$ cat src/rtl/sar_pkg.sv
// Shared types and constants for the SAR conversion controller.
// Cap control is {h,l}; 2'b11 must never reach a DAC.
package sar_pkg;

    typedef enum logic [2:0] {
        StIdle,
        StSample,
        StSettle,
        StCompare,
        StDone
    } sar_state_e;

    localparam logic [1:0] CAP_VREFP = 2'b10;
    localparam logic [1:0] CAP_VREFN = 2'b01;
    localparam logic [1:0] CAP_VCM   = 2'b00;

endpackage

$ cat src/rtl/sar_wait_cnt.sv
// Loadable down-counter with a zero flag, shared by the sample, settle and
// comparator-timeout phases of the SAR controller.
module sar_wait_cnt #(
    parameter int unsigned WIDTH = 3
) (
    input  logic             clk,
    input  logic             reset,
    input  logic             load,
    input  logic [WIDTH-1:0] value,
    input  logic             dec,
    output logic             zero
);

    logic [WIDTH-1:0] count;

    always_ff @(posedge clk) begin
        if (reset) begin
            count <= '0;
        end else if (load) begin
            count <= value;
        end else if (dec && count != '0) begin
            count <= count - WIDTH'(1);
        end
    end

    assign zero = (count == '0);

endmodule

$ cat src/rtl/sar_logic.sv
// SAR controller: sample, then one settle/strobe/decide round per bit MSB-first,
// driving a monotonic-switching differential cap DAC pair.
module sar_logic
    import sar_pkg::*;
#(
    parameter int unsigned ADC_BITS      = 8,
    parameter int unsigned SAMPLE_CYCLES = 2,
    parameter int unsigned SETTLE_CYCLES = 1,
    parameter int unsigned COMP_TIMEOUT  = 8
) (
    input  logic                clk,
    input  logic                reset,
    input  logic                start,
    input  logic                comp,
    input  logic                comp_done,
    output logic                sample,
    output logic                comp_en,
    output logic [ADC_BITS-1:1] dacp_h,
    output logic [ADC_BITS-1:1] dacp_l,
    output logic [ADC_BITS-1:1] dacn_h,
    output logic [ADC_BITS-1:1] dacn_l,
    output logic [ADC_BITS-1:0] data,
    output logic                valid,
    output logic                busy,
    output logic                timeout
);

    localparam int unsigned MaxSs   = (SAMPLE_CYCLES > SETTLE_CYCLES) ? SAMPLE_CYCLES
                                                                       : SETTLE_CYCLES;
    localparam int unsigned MaxWait = (MaxSs > COMP_TIMEOUT) ? MaxSs : COMP_TIMEOUT;
    localparam int unsigned CntW    = $clog2(MaxWait);
    localparam int unsigned PtrW    = $clog2(ADC_BITS);

    sar_state_e           state;
    logic [PtrW-1:0]      bit_ptr;
    logic [ADC_BITS-1:1]  result;
    logic                 to_flag;
    logic                 cnt_load;
    logic                 cnt_dec;
    logic                 cnt_zero;
    logic [CntW-1:0]      cnt_val;
    logic                 decision;

    // A missing comp_done forces the decision to 0.
    assign decision = comp_done & comp;

    sar_wait_cnt #(
        .WIDTH (CntW)
    ) u_wait_cnt (
        .clk   (clk),
        .reset (reset),
        .load  (cnt_load),
        .value (cnt_val),
        .dec   (cnt_dec),
        .zero  (cnt_zero)
    );

    always_comb begin
        cnt_load = 1'b0;
        cnt_dec  = 1'b0;
        cnt_val  = '0;
        case (state)
            StIdle: begin
                if (start) begin
                    cnt_load = 1'b1;
                    cnt_val  = CntW'(SAMPLE_CYCLES - 1);
                end
            end
            StSample: begin
                if (cnt_zero) begin
                    cnt_load = 1'b1;
                    cnt_val  = CntW'(SETTLE_CYCLES - 1);
                end else begin
                    cnt_dec = 1'b1;
                end
            end
            StSettle: begin
                cnt_dec = ~cnt_zero;
            end
            StCompare: begin
                if (comp_en) begin
                    cnt_load = 1'b1;
                    cnt_val  = CntW'(COMP_TIMEOUT - 1);
                end else if (comp_done || cnt_zero) begin
                    if (bit_ptr != '0) begin
                        cnt_load = 1'b1;
                        cnt_val  = CntW'(SETTLE_CYCLES - 1);
                    end
                end else begin
                    cnt_dec = 1'b1;
                end
            end
            default: ;
        endcase
    end

    always_ff @(posedge clk) begin
        if (reset) begin
            state   <= StIdle;
            bit_ptr <= '0;
            result  <= '0;
            to_flag <= 1'b0;
            sample  <= 1'b0;
            comp_en <= 1'b0;
            valid   <= 1'b0;
            busy    <= 1'b0;
            timeout <= 1'b0;
            data    <= '0;
            dacp_h  <= '1;
            dacp_l  <= '0;
            dacn_h  <= '1;
            dacn_l  <= '0;
        end else begin
            case (state)
                StIdle: begin
                    if (start) begin
                        state   <= StSample;
                        sample  <= 1'b1;
                        busy    <= 1'b1;
                        to_flag <= 1'b0;
                    end
                end
                StSample: begin
                    if (cnt_zero) begin
                        state   <= StSettle;
                        sample  <= 1'b0;
                        bit_ptr <= PtrW'(ADC_BITS - 1);
                    end
                end
                StSettle: begin
                    if (cnt_zero) begin
                        state   <= StCompare;
                        comp_en <= 1'b1;
                    end
                end
                StCompare: begin
                    // comp_done in the strobe cycle itself is not a decision.
                    if (comp_en) begin
                        comp_en <= 1'b0;
                    end else if (comp_done || cnt_zero) begin
                        if (!comp_done) begin
                            to_flag <= 1'b1;
                        end
                        if (bit_ptr != '0) begin
                            result[bit_ptr] <= decision;
                            if (decision) begin
                                {dacp_h[bit_ptr], dacp_l[bit_ptr]} <= CAP_VREFN;
                            end else begin
                                {dacn_h[bit_ptr], dacn_l[bit_ptr]} <= CAP_VREFN;
                            end
                            bit_ptr <= bit_ptr - PtrW'(1);
                            state   <= StSettle;
                        end else begin
                            state   <= StDone;
                            valid   <= 1'b1;
                            busy    <= 1'b0;
                            data    <= {result, decision};
                            timeout <= to_flag | ~comp_done;
                            dacp_h  <= '1;
                            dacp_l  <= '0;
                            dacn_h  <= '1;
                            dacn_l  <= '0;
                        end
                    end
                end
                StDone: begin
                    state   <= StIdle;
                    valid   <= 1'b0;
                    timeout <= 1'b0;
                    to_flag <= 1'b0;
                end
                default: state <= StIdle;
            endcase
        end
    end

endmodule

$ cat config.mk
export PLATFORM = ihp-sg13g2
export DESIGN_NAME = sar_logic
export DESIGN_NICKNAME = d
export VERILOG_FILES = /design/src/rtl/sar_pkg.sv /design/src/rtl/sar_wait_cnt.sv /design/src/rtl/sar_logic.sv
export SDC_FILE = /design/constraint.sdc
export NUM_CORES = 1
export LEC_CHECK = 0
export ABC_AREA = 1
export CORE_UTILIZATION = 35
export CTS_BUF_LIST = sg13g2_buf_8
export DETAILED_ROUTE_END_ITERATION = 16
export DONT_BUFFER_PORTS = 1
export GPL_TIMING_DRIVEN = 0
export PLACE_DENSITY_LB_ADDON = 0.15
export SETUP_SLACK_MARGIN = 0.05
export SLEW_MARGIN = 20
export SYNTH_ARGS = -nofsm -noshare
export SYNTH_HDL_FRONTEND = slang
export SYNTH_HIERARCHICAL = 1
export SYNTH_SLANG_ARGS = --single-unit
$ cat constraint.sdc
create_clock -name clk -period 2.8 [get_ports clk]
set_input_delay 0.14 -clock clk [delete_from_list [all_inputs] [get_ports clk]]
set_output_delay 0.14 -clock clk [all_outputs]
set_load 0.02 [all_outputs]
# After elaboration in Yosys (flattened, before gate mapping)
# Cells that the tools add are included.
# W data, S select, Z words.
# totals
reg_bits	58
in_bits	5
output_inout_bits	41
# op_classes
add_sub_neg	2
order_cmp	2
eq_ne	14
muxes	60
bitwise	11
n_reduce_logical	25
# op_table
cell	count
$mux W7	8
$mux W3	13
$mux W1	26
$ne A2 B2 Y1 const B	10
$reduce_and A4 Y1	5
$reduce_and A5 Y1	4
$and A7 B7 Y7	2
$or A7 B7 Y7	2
$pmux W3 S2	2
$pmux W3 S4	1
$reduce_bool A2 Y1	6
$pmux W1 S2	5
$pmux W1 S3	3
$reduce_bool A3 Y1	3
$bwmux W7	1
$not A7 Y7	1
$eq A3 B2 Y1 const B	2
$logic_not A3 Y1	2
$sub A3 B1 Y3 const B	2
$lt A3 B4 Y1 const B	1
$not A1 Y1	4
$demux W1 S3	1
$eq A3 B1 Y1 const B	1
$eq A3 B3 Y1 const B	1
7 further kinds	8

# Depth between registers and ports, before layout
# Gate-level depths: netlist of run 1.
# depth
ltp_word	8
depth_mapped	11
mapped_depth_nobuf	11

# Hierarchy
# The synthesis of run 1 kept the hierarchy.
# by_module_without_submodules
module	instances	cells_each	area_per_inst_um2
sar_logic	1	270	4516.0
sar_wait_cnt	1	30	373.8

# Worst setup path after synthesis of run 1
# OpenSTA, ideal clock, no wires.
# synth_timing
path_type	register -> register
from	register u_wait_cnt.count[1]
to	register dacn_h[4] (netlist bit)
setup_time_ns	0.117
arrival_time_ns	1.054
t_required_ns	2.683
setup_slack_ns	1.629
path_stages_with_launch	12
period_less_slack_ns	1.171
path_cell_list	dfrbpq_1 -> nor2_2 -> nand2_1 -> inv_1 -> nor2_1 -> nor2_1 -> nand2_2 -> nor2_2 -> nor2_2 -> inv_4 -> buf_8 -> a21o_1
# synth_between
elab_chain_len	3
# synth_rtl
item	line	text
start: declaration	sar_wait_cnt.sv:14	logic [WIDTH-1:0] count;
start signal: assignment	sar_wait_cnt.sv:20	count <= value;
start signal: assignment	sar_wait_cnt.sv:22	count <= count - WIDTH'(1);
$logic_not A3 Y1	sar_wait_cnt.sv:26	assign zero = (count == '0);
net cnt_zero	sar_logic.sv:40	logic cnt_zero;
$logic_or A1 B1 Y1	sar_logic.sv:140	end else if (comp_done || cnt_zero) begin
$reduce_and A4 Y1 (no line)	-	
end signal: assignment	sar_logic.sv:111	dacn_h <= '1;
end signal: indexed assignment	sar_logic.sv:149	{dacn_h[bit_ptr], dacn_l[bit_ptr]} <= CAP_VREFN;
end signal: assignment	sar_logic.sv:161	dacn_h <= '1;
end: declaration	sar_logic.sv:20	output logic [ADC_BITS-1:1] dacn_h,
# The timed path passes the listed nets, and every way through them passes these cells.
# A chain may end at the register's enable or synchronous reset.

# Worst setup path in the final report of run 1
# layout_timing
from	register u_wait_cnt.count[0]
to	register dacn_l[6] (netlist bit)
# layout_between
elab_chain_len	3
# layout_rtl
item	line	text
$logic_not A3 Y1	sar_wait_cnt.sv:26	
net cnt_zero	sar_logic.sv:40	
$logic_or A1 B1 Y1	sar_logic.sv:140	
$reduce_and A4 Y1 (no line)	-	
end signal: assignment	sar_logic.sv:112	dacn_l <= '0;
end signal: indexed assignment	sar_logic.sv:149	
end signal: assignment	sar_logic.sv:162	dacn_l <= '0;
end: declaration	sar_logic.sv:21	output logic [ADC_BITS-1:1] dacn_l,
# The timed path passes the listed nets, and every way through them passes these cells.

==> flow_summary.json, run 1 <==
{
  "drv_cap": 0,
  "holdBufCountCts": 0,
  "initial_core_util_pct": 36.7,
  "final.setup_skew_ns": 0.00248,
  "dp.cells": 365,
  "yosysWarningCount": 4,
  "synth_cells": 300,
  "worstHoldStart": "reset",
  "outcome": "finished with violations",
  "timing.final.hold_violations": 0,
  "post-route-min-period_ns": 1.74,
  "stdcell_area_mm2": 0.00580,
  "wirelength_mm": 8.95,
  "clock_sinks": 58,
  "fanout_violations": 1,
  "min_path_type": "in2reg",
  "power.density_mw_per_mm2": 439,
  "area_growth_pct": 18.5,
  "htree_levels": 4,
  "setup_tns_ns": 0,
  "synth.distinct_cells": 23,
  "firstDrtPassIters": 3,
  "rsz0062_at_grt": "no",
  "dp_hpwl_mm": 7.00,
  "finalMaxSlewViolations": 0,
  "worst_pin_slew_ns": 0.267,
  "path_clk_slew_ns": 0.03,
  "placement_rows": 30,
  "critPathLaunchType": "register",
  "peakVddDrop_mv": 6.94,
  "ios": 46,
  "worstPathMaxFanout": 8,
  "grt_use_total_pct": 5.59,
  "fin_crit_sh_pct": 62.2,
  "die_h_um": 153,
  "grt_pass1_wl_mm": 13.9,
  "antenna_found_initial": 0,
  "ys_ff_latch": 58,
  "cp.required_ns": 2.89,
  "power_leakage_uw": 0.497,
  "clockBufferDepth": 2,
  "postCtsSetupRepairBufs": 0,
  "fmax_ghz": 0.575,
  "drive_gt1_share_pct": 9.79,
  "cts_buffers": 17,
  "drc_errors": 0,
  "seq_area_frac_synth_pct": 58.1,
  "avgRoutedWirePerCell_um": 23.1,
  "critPathArrivalTime_ns": 1.83,
  "r2r-start": "u_wait_cnt/count[0]",
  "syn_area_per_cell_um2": 16.3,
  "violations": "fanout limit",
  "criticalPathCategory": "reg2reg",
  "viasPerCell": 5.27,
  "fp.coreArea_mm2": 0.0133,
  "ant_nets": 0,
  "nets": 389,
  "tap_cells": 0,
  "grt_max_degree": 17,
  "overflow": 0,
  "vias": 2046,
  "slew-limit-headroom_pct": 89.3,
  "end_kind": "register",
  "syn_area_mm2": 0.00489,
  "tritoncts": "done",
  "cts_resized": 0,
  "clk_latency_ns": 0.22,
  "port_buffers": 0,
  "grt_pass1_vias": 2127,
  "setup_viol": 0,
  "startpoint": "u_wait_cnt/count[0]",
  "num_antenna_cells": 0,
  "gp_congestion": 0.488,
  "die-area_mm2": 0.0235,
  "cts-root-buf": "buf_8",
  "fp.dieW_um": 153,
  "drtIter0Drc": 117,
  "post_dp_cell_area_mm2": 0.00536,
  "fin_cells": 388
}
-- metrics by stage --
stage	util, %	power (uW)	hold WS, ns	setup WS, ns
2_1_floorplan	-	1730	0.257	1.63
3_3_place_gp	39.7	1850	0.267	1.35
3_5_place_dp	40.2	1860	0.267	1.04
4_1_cts	43.5	2570	0.0265	1.04
5_1_grt	43.5	2680	0.0185	0.871
6_report	43.5	2540	0.0354	1.06
-- placed cells by master (no fill, tap or decap) --
master     n
dfrbpq_1  58
tiehi     58
inv_1     47
nand2_1   42
a21oi_1   36
nor2_1    35
buf_8     21
o21ai_1   20
a21o_1    15
nand3_1   13
buf_1     11
nor3_1     6
nor2b_1    5
nand2_2    5
nor2_2     4
inv_4      2
nor2b_2    2
buf_2      2
nand2b_1   2
nand4_1    1
and3_1     1
a21oi_2    1
inv_2      1
-- routing by layer --
metal   global-route usage (%)  wire (um)  vias up
Metal2                    13.3       4730      915
Metal1                       -          -     1125
Metal4                       0         21        0
Metal3                    9.46       4190        6
Metal5                       0          0        -
-- flip-flops by register name (all words and copies together) (netlist names) --
register,flops
comp_en,1
to_flag,1
dacn_h,7
result,7
u_wait_cnt/count,3
valid,1
busy,1
state,3
timeout,1
dacp_h,7
sample,1
dacp_l,7
data,8
bit_ptr,3
dacn_l,7
-- critical path, cell delays in order (launching register included) --
cell and delay, ns:
dfrbpq_1 0.20, nor2_2 0.10, nand2_1 0.07, inv_1 0.06, nor2_1 0.06, nor2_1 0.11
nand2_2 0.10, nor2_2 0.10, buf_1 0.23, nor2_2 0.14, inv_4 0.08, buf_8 0.09
buf_1 0.20, a21oi_1 0.08
-- power breakdown --
group / total [uW] / internal [uW] / switching (uW)
Combinational: 513 / 185 / 328
Clock: 693 / 446 / 246
Sequential: 1340 / 1250 / 86.4
-- kinds of logic after synthesis --
kind of cell           synth area share [%]
buffers and inverters                  7.76
AND/OR/NAND/NOR                        19.3
AO/OA/AOI/OAI                          14.6
other                                 0.297
flip-flops                             58.1
-- cells in the mapped netlist, drive strengths merged --
cell    count  area (um^2)
nand4       1         10.9
and3        1         12.7
nand2b      2         18.1
inv        44          252
o21ai      20          181
nand3      13          118
nor2b       7         70.8
dfrbpq     58         2840
buf         8          127
a21oi      37          341
nand2      47          359
nor3        6         54.4
a21o       15          191
tiehi       2         14.5
nor2       39          298
-- layout make-up --
type | instances | area [um^2]
fillers | 820 | 7540
flip-flops and latches | 58 | 2840
multi-input cells | 188 | 1650
tie cells | 58 | 421
clock buffers | 17 | 401
inverters | 44 | 252
plain buffers | 8 | 127
repair buffers | 9 | 65.3
clock inverters | 6 | 32.7
-- final timing paths --
| kind | endpoint | slack (ns) | cells after the start |
|---|---|---|---|
| setup / recovery | dacn_l[6] | 1.06 | 13 |
| setup reg to reg | dacn_l[6] | 1.06 | 13 |
| hold / removal | u_wait_cnt/count[1] | 0.04 | 3 |
| hold reg to reg | data[3] | 0.28 | 2 |
No activity file was read; power rests on OpenSTA's default activity.
==> run 2: changes to the inputs <==
Clock period 2.8 ns to 1.8 ns, I/O delays scaled along.
==> run 2 against run 1 <==
  * The run still ends with fanout limit unresolved
  * Count of clock-buffer cells in the layout unchanged
  * Final cell count up 0.26%
  * Routed wire length up 0.67%
  * Register-to-register slack worse by 0.84 ns
  * Utilization up 0.16 points
  * Fmax up 9.8%
==> flow_summary.json, run 2 (same netlist as run 1, synthesis figures left out) <==
{
  "outcome": "finished with violations",
  "violations": "fanout limit",
  "setup_viol": 0,
  "fanout_violations": 1,
  "area_growth_pct": 19.0,
  "placement_rows": 30,
  "min_path_type": "in2reg",
  "num_antenna_cells": 0,
  "grt_use_total_pct": 5.61,
  "fp.dieW_um": 153,
  "power.density_mw_per_mm2": 681,
  "fmax_ghz": 0.631,
  "path_clk_slew_ns": 0.03,
  "vias": 2060,
  "die_h_um": 153,
  "worst_pin_slew_ns": 0.267,
  "grt_max_degree": 17,
  "critPathArrivalTime_ns": 1.68,
  "stdcell_area_mm2": 0.00582,
  "port_buffers": 0,
  "initial_core_util_pct": 36.7,
  "largest-register": "data",
  "hold_path_depth": 2,
  "ant_nets": 0,
  "setup_tns_ns": 0,
  "clk_latency_ns": 0.22,
  "dpl_worst_slack_ns": 0.0445,
  "critPathLaunchType": "register",
  "timing.final.hold_violations": 0,
  "ios": 46,
  "wl_metal4_um": 63,
  "wl_metal3_mm": 4.26,
  "cp_common_cell": "nor2_1",
  "criticalPathCategory": "reg2reg",
  "dp_hpwl_mm": 7.00,
  "metal2Wirelength_mm": 4.68,
  "fp.coreArea_mm2": 0.0133,
  "grt_pass1_wl_mm": 14.0,
  "postCtsSetupRepairBufs": 0,
  "final_cell_mix": "dfrbpq_1 (58), tiehi (58), inv_1 (47)",
  "whs_ns": 0.0150,
  "r2r-start": "u_wait_cnt/count[0]",
  "avgRoutedWirePerCell_um": 23.2,
  "wirelength_mm": 9.01,
  "crit_chain": "nor2_2, nand2_1, inv_1, nor2_1, nor2_1, nand2_2, nor2_2, buf_2, buf_8, buf_1, nor2_1, nor3_1",
  "nets": 390,
  "clock_sinks": 58,
  "dp.cells": 365,
  "cp_num_buf_inv": 4,
  "cts-root-buf": "buf_8",
  "tap_cells": 0,
  "htree_levels": 4,
  "antenna_found_initial": 0,
  "cpPeakStageDelay_ns": 0.20,
  "fin_crit_sh_pct": 88.0,
  "grt_pass1_vias": 2133,
  "cts_buffers": 17,
  "drv_cap": 0,
  "power_leakage_uw": 0.496,
  "tritoncts": "done",
  "worstHoldStart": "reset",
  "firstDrtPassIters": 4,
  "peakVddDrop_mv": 10.9,
  "final.setup_skew_ns": 0.00188,
  "finalMaxSlewViolations": 0,
  "startpoint": "u_wait_cnt/count[0]",
  "fin_ws_ns": 0.215,
  "slew-limit-headroom_pct": 89.4,
  "drc_errors": 0,
  "die-area_mm2": 0.0235,
  "fin_cells": 389,
  "drtIter0Drc": 106,
  "largest_reg_flops": 8,
  "clockBufferDepth": 2,
  "critPathTopFamily": "simple AND/OR/NAND/NOR gates",
  "post_dp_cell_area_mm2": 0.00536,
  "critical_path_depth": 12,
  "drive_gt1_share_pct": 10.5,
  "viasPerCell": 5.30,
  "rsz0062_at_grt": "no",
  "overflow": 0,
  "worstPathMaxFanout": 8,
  "gp_congestion": 0.488,
  "post-route-min-period_ns": 1.58,
  "cp_slowest_cell": "dfrbpq_1",
  "cp.required_ns": 1.89,
  "end_kind": "register",
  "reg2reg_depth": 12
}
-- run 2: cell types whose count changed in the layout (fill, tap and decap cells not counted), sizes merged --
cell	delta
dlygate4sd3	+1
-- run 2: worst paths after layout --
path,slack [ns],endpoint
worst max-delay path,0.22,timeout
worst min-delay path,0.02,dacp_h[3]
worst max register to register,0.22,timeout
worst min register to register,0.28,data[3]
-- run 2: metal layers --
layer   GRT usage (%)  share of wire (%)  up-vias
Metal4              0               0.70        0
Metal1              -                  -     1125
Metal2           13.4                 52      921
Metal3           9.49                 47       14
Metal5              0                  0        -
-- run 2: report_power, final --
group	switching [uW]	total [uW]	internal, uW
Clock	385	1080	695
Sequential	134	2080	1940
Combinational	514	805	291
Total	1030	3960	2930
-- run 2: repair_timing --
action                                 in CTS  in global routing
pin swaps                                   0                  0
hold buffers                                1                  0
setup endpoints to repair                   3                 16
gates resized for setup                     1                  2
cloned                                      0                  0
endpoints found under the hold margin       3                  0
-- run 2: final cells by class --
type                    count  area [um^2]
clock buffers              17          401
fillers                   818         7520
plain buffers               8          127
repair buffers             10         87.1
inverters                  44          252
multi-input cells         188         1650
flip-flops and latches     58         2840
tie cells                  58          421
clock inverters             6         32.7
-- run 2: stage by stage --
stage,power [uW],util [%]
floorplan,2690,-
global placement,2870,39.7
detailed placement,2900,40.2
CTS,4000,43.6
global route,4170,43.6
finish,3960,43.6
-- run 2: worst register-to-register path, stage delays in order (launching register included) --
cell	delay, ns
dfrbpq_1	0.20
nor2_2	0.10
nand2_1	0.07
inv_1	0.06
nor2_1	0.06
nor2_1	0.11
nand2_2	0.10
nor2_2	0.10
buf_2	0.17
buf_8	0.11
buf_1	0.20
nor2_1	0.07
nor3_1	0.10
==> run 3: changes to the inputs <==
Clock period 1.8 ns to 1.5 ns, I/O delays scaled along.
==> run 3 against run 2 <==
  * The run still ends with fanout limit unresolved
  * Die area unchanged
  * Routed wire length is 0.79% higher
  * Non-clock buffer count up 5
  * Design area rose by 1.7%
  * Highest routed layer unchanged
==> flow_summary.json, run 3 (same netlist as run 1, synthesis figures left out) <==
{
  "criticalPathCategory": "reg2reg",
  "grt_pass1_vias": 2136,
  "drv_cap": 0,
  "fmax_ghz": 0.760,
  "largest_reg_flops": 8,
  "metal2Wirelength_mm": 4.79,
  "cp.required_ns": 1.61,
  "die-area_mm2": 0.0235,
  "timing.final.hold_violations": 0,
  "placement_rows": 30,
  "final_cell_mix": "tiehi (58), dfrbpq_1 (57), inv_1 (47)",
  "num_antenna_cells": 0,
  "dp.cells": 365,
  "power.density_mw_per_mm2": 814,
  "vias": 2061,
  "p_comb_share_pct": 21.2,
  "critPathArrivalTime_ns": 1.42,
  "port_buffers": 0,
  "cts_buffers": 17,
  "peakVddDrop_mv": 13.8,
  "drive_gt1_share_pct": 13.5,
  "largest-register": "data",
  "fanout_violations": 1,
  "overflow": 0,
  "dp_hpwl_mm": 7.00,
  "fin_cells": 394,
  "die_h_um": 153,
  "stdcell_area_mm2": 0.00591,
  "power_leakage_uw": 0.492,
  "drtIter0Drc": 98,
  "nets": 395,
  "fp.coreArea_mm2": 0.0133,
  "final_common_cell": "tiehi",
  "internal_power_uw": 3560,
  "setup_tns_ns": 0,
  "ios": 46,
  "fin_crit_sh_pct": 87.7,
  "avgRoutedWirePerCell_um": 23.0,
  "htree_levels": 4,
  "slew-limit-headroom_pct": 88.8,
  "final.setup_skew_ns": 0.00244,
  "ant_nets": 0,
  "worst_pin_slew_ns": 0.280,
  "outcome": "finished with violations",
  "switching_share_pct": 26.1,
  "fp.dieW_um": 153,
  "wl_metal4_um": 37,
  "gp_congestion": 0.488,
  "finalMaxSlewViolations": 0,
  "firstDrtPassIters": 4,
  "min_path_type": "in2reg",
  "worstPathMaxFanout": 8,
  "power_frac_seq_pct": 51.9,
  "area_growth_pct": 20.9,
  "whs_ns": 0.0146,
  "final_util_pct": 44.3,
  "post-route-min-period_ns": 1.32,
  "drc_errors": 0,
  "post_dp_cell_area_mm2": 0.00536,
  "wirelength_mm": 9.08,
  "cts-root-buf": "buf_8",
  "clkPwrFrac_pct": 26.9,
  "viasPerCell": 5.23,
  "path_clk_slew_ns": 0.03,
  "grt_max_degree": 17,
  "rsz0062_at_grt": "no",
  "clock_sinks": 58,
  "p_sw_uw": 1250,
  "initial_core_util_pct": 36.7,
  "critPathLaunchType": "register",
  "clockBufferDepth": 2,
  "tap_cells": 0,
  "wl_metal3_mm": 4.25,
  "end_kind": "register",
  "antenna_found_initial": 0,
  "grt_pass1_wl_mm": 14.0,
  "grt_use_total_pct": 5.62,
  "violations": "fanout limit",
  "tritoncts": "done",
  "setup_viol": 0,
  "clk_latency_ns": 0.22
}
## run 3: final cells by class
cell class | count | area, um^2
fill | 810 | 7420
sequential | 58 | 2840
multi-input combinational | 188 | 1680
tie | 58 | 421
clock buffer | 17 | 401
inverter | 44 | 252
timing repair buffer | 15 | 156
buffer | 8 | 127
clock inverter | 6 | 32.7
## run 3: through the flow
stage	setup WS, ns	power [uW]
after global placement	0.0459	3450
after CTS	0.0305	4810
final	0.185	4810
after global routing	0.0577	5070
after detailed placement	-0.256	3480
after floorplan	0.329	3230
## run 3: timing repair
item                                    4_1_cts  5_1_grt
setup buffers                                 1        4
gates resized for setup                       8       11
pin swaps                                     1        4
endpoints found under the hold margin         5        0
hold buffers                                  1        0
endpoints found under the setup margin       28       29
## run 3: per-layer routing
layer | vias to the layer above | global-route usage [%] | share of wire, %
Metal1 | 1133 | - | -
Metal2 | 919 | 13.4 | 53
Metal3 | 9 | 9.52 | 47
Metal4 | 0 | 0 | 0.41
Metal5 | - | 0 | 0
## run 3: path summary, 6_finish.rpt
kind | slack, ns | cells past startpoint | to | start
hold / removal | 0.01 | 2 | to_flag | reset
hold reg to reg | 0.28 | 2 | data[5] | result[5]
setup / recovery | 0.18 | 13 | dacn_h[3] | u_wait_cnt/count[0]
setup reg to reg | 0.18 | 13 | dacn_h[3] | u_wait_cnt/count[0]
## run 3: power by group through the flow
stage               combinational [uW]  clock (uW)  sequential (uW)
floorplan                          752           0             2480
global placement                   929           0             2520
detailed placement                 957           0             2520
CTS                                979        1330             2500
global route                      1150        1400             2520
finish                            1020        1290             2500
## run 3: critical path, stage by stage, from the launching register on
cell and delay, ns:
dfrbpq_2 0.19, nor2_2 0.08, nand2_1 0.06, inv_1 0.07, nor2_2 0.06, nor2_2 0.07
nand2_2 0.08, nor2_2 0.09, buf_8 0.10, nor2_2 0.07, inv_4 0.06, buf_8 0.08
buf_4 0.10, a21o_1 0.08
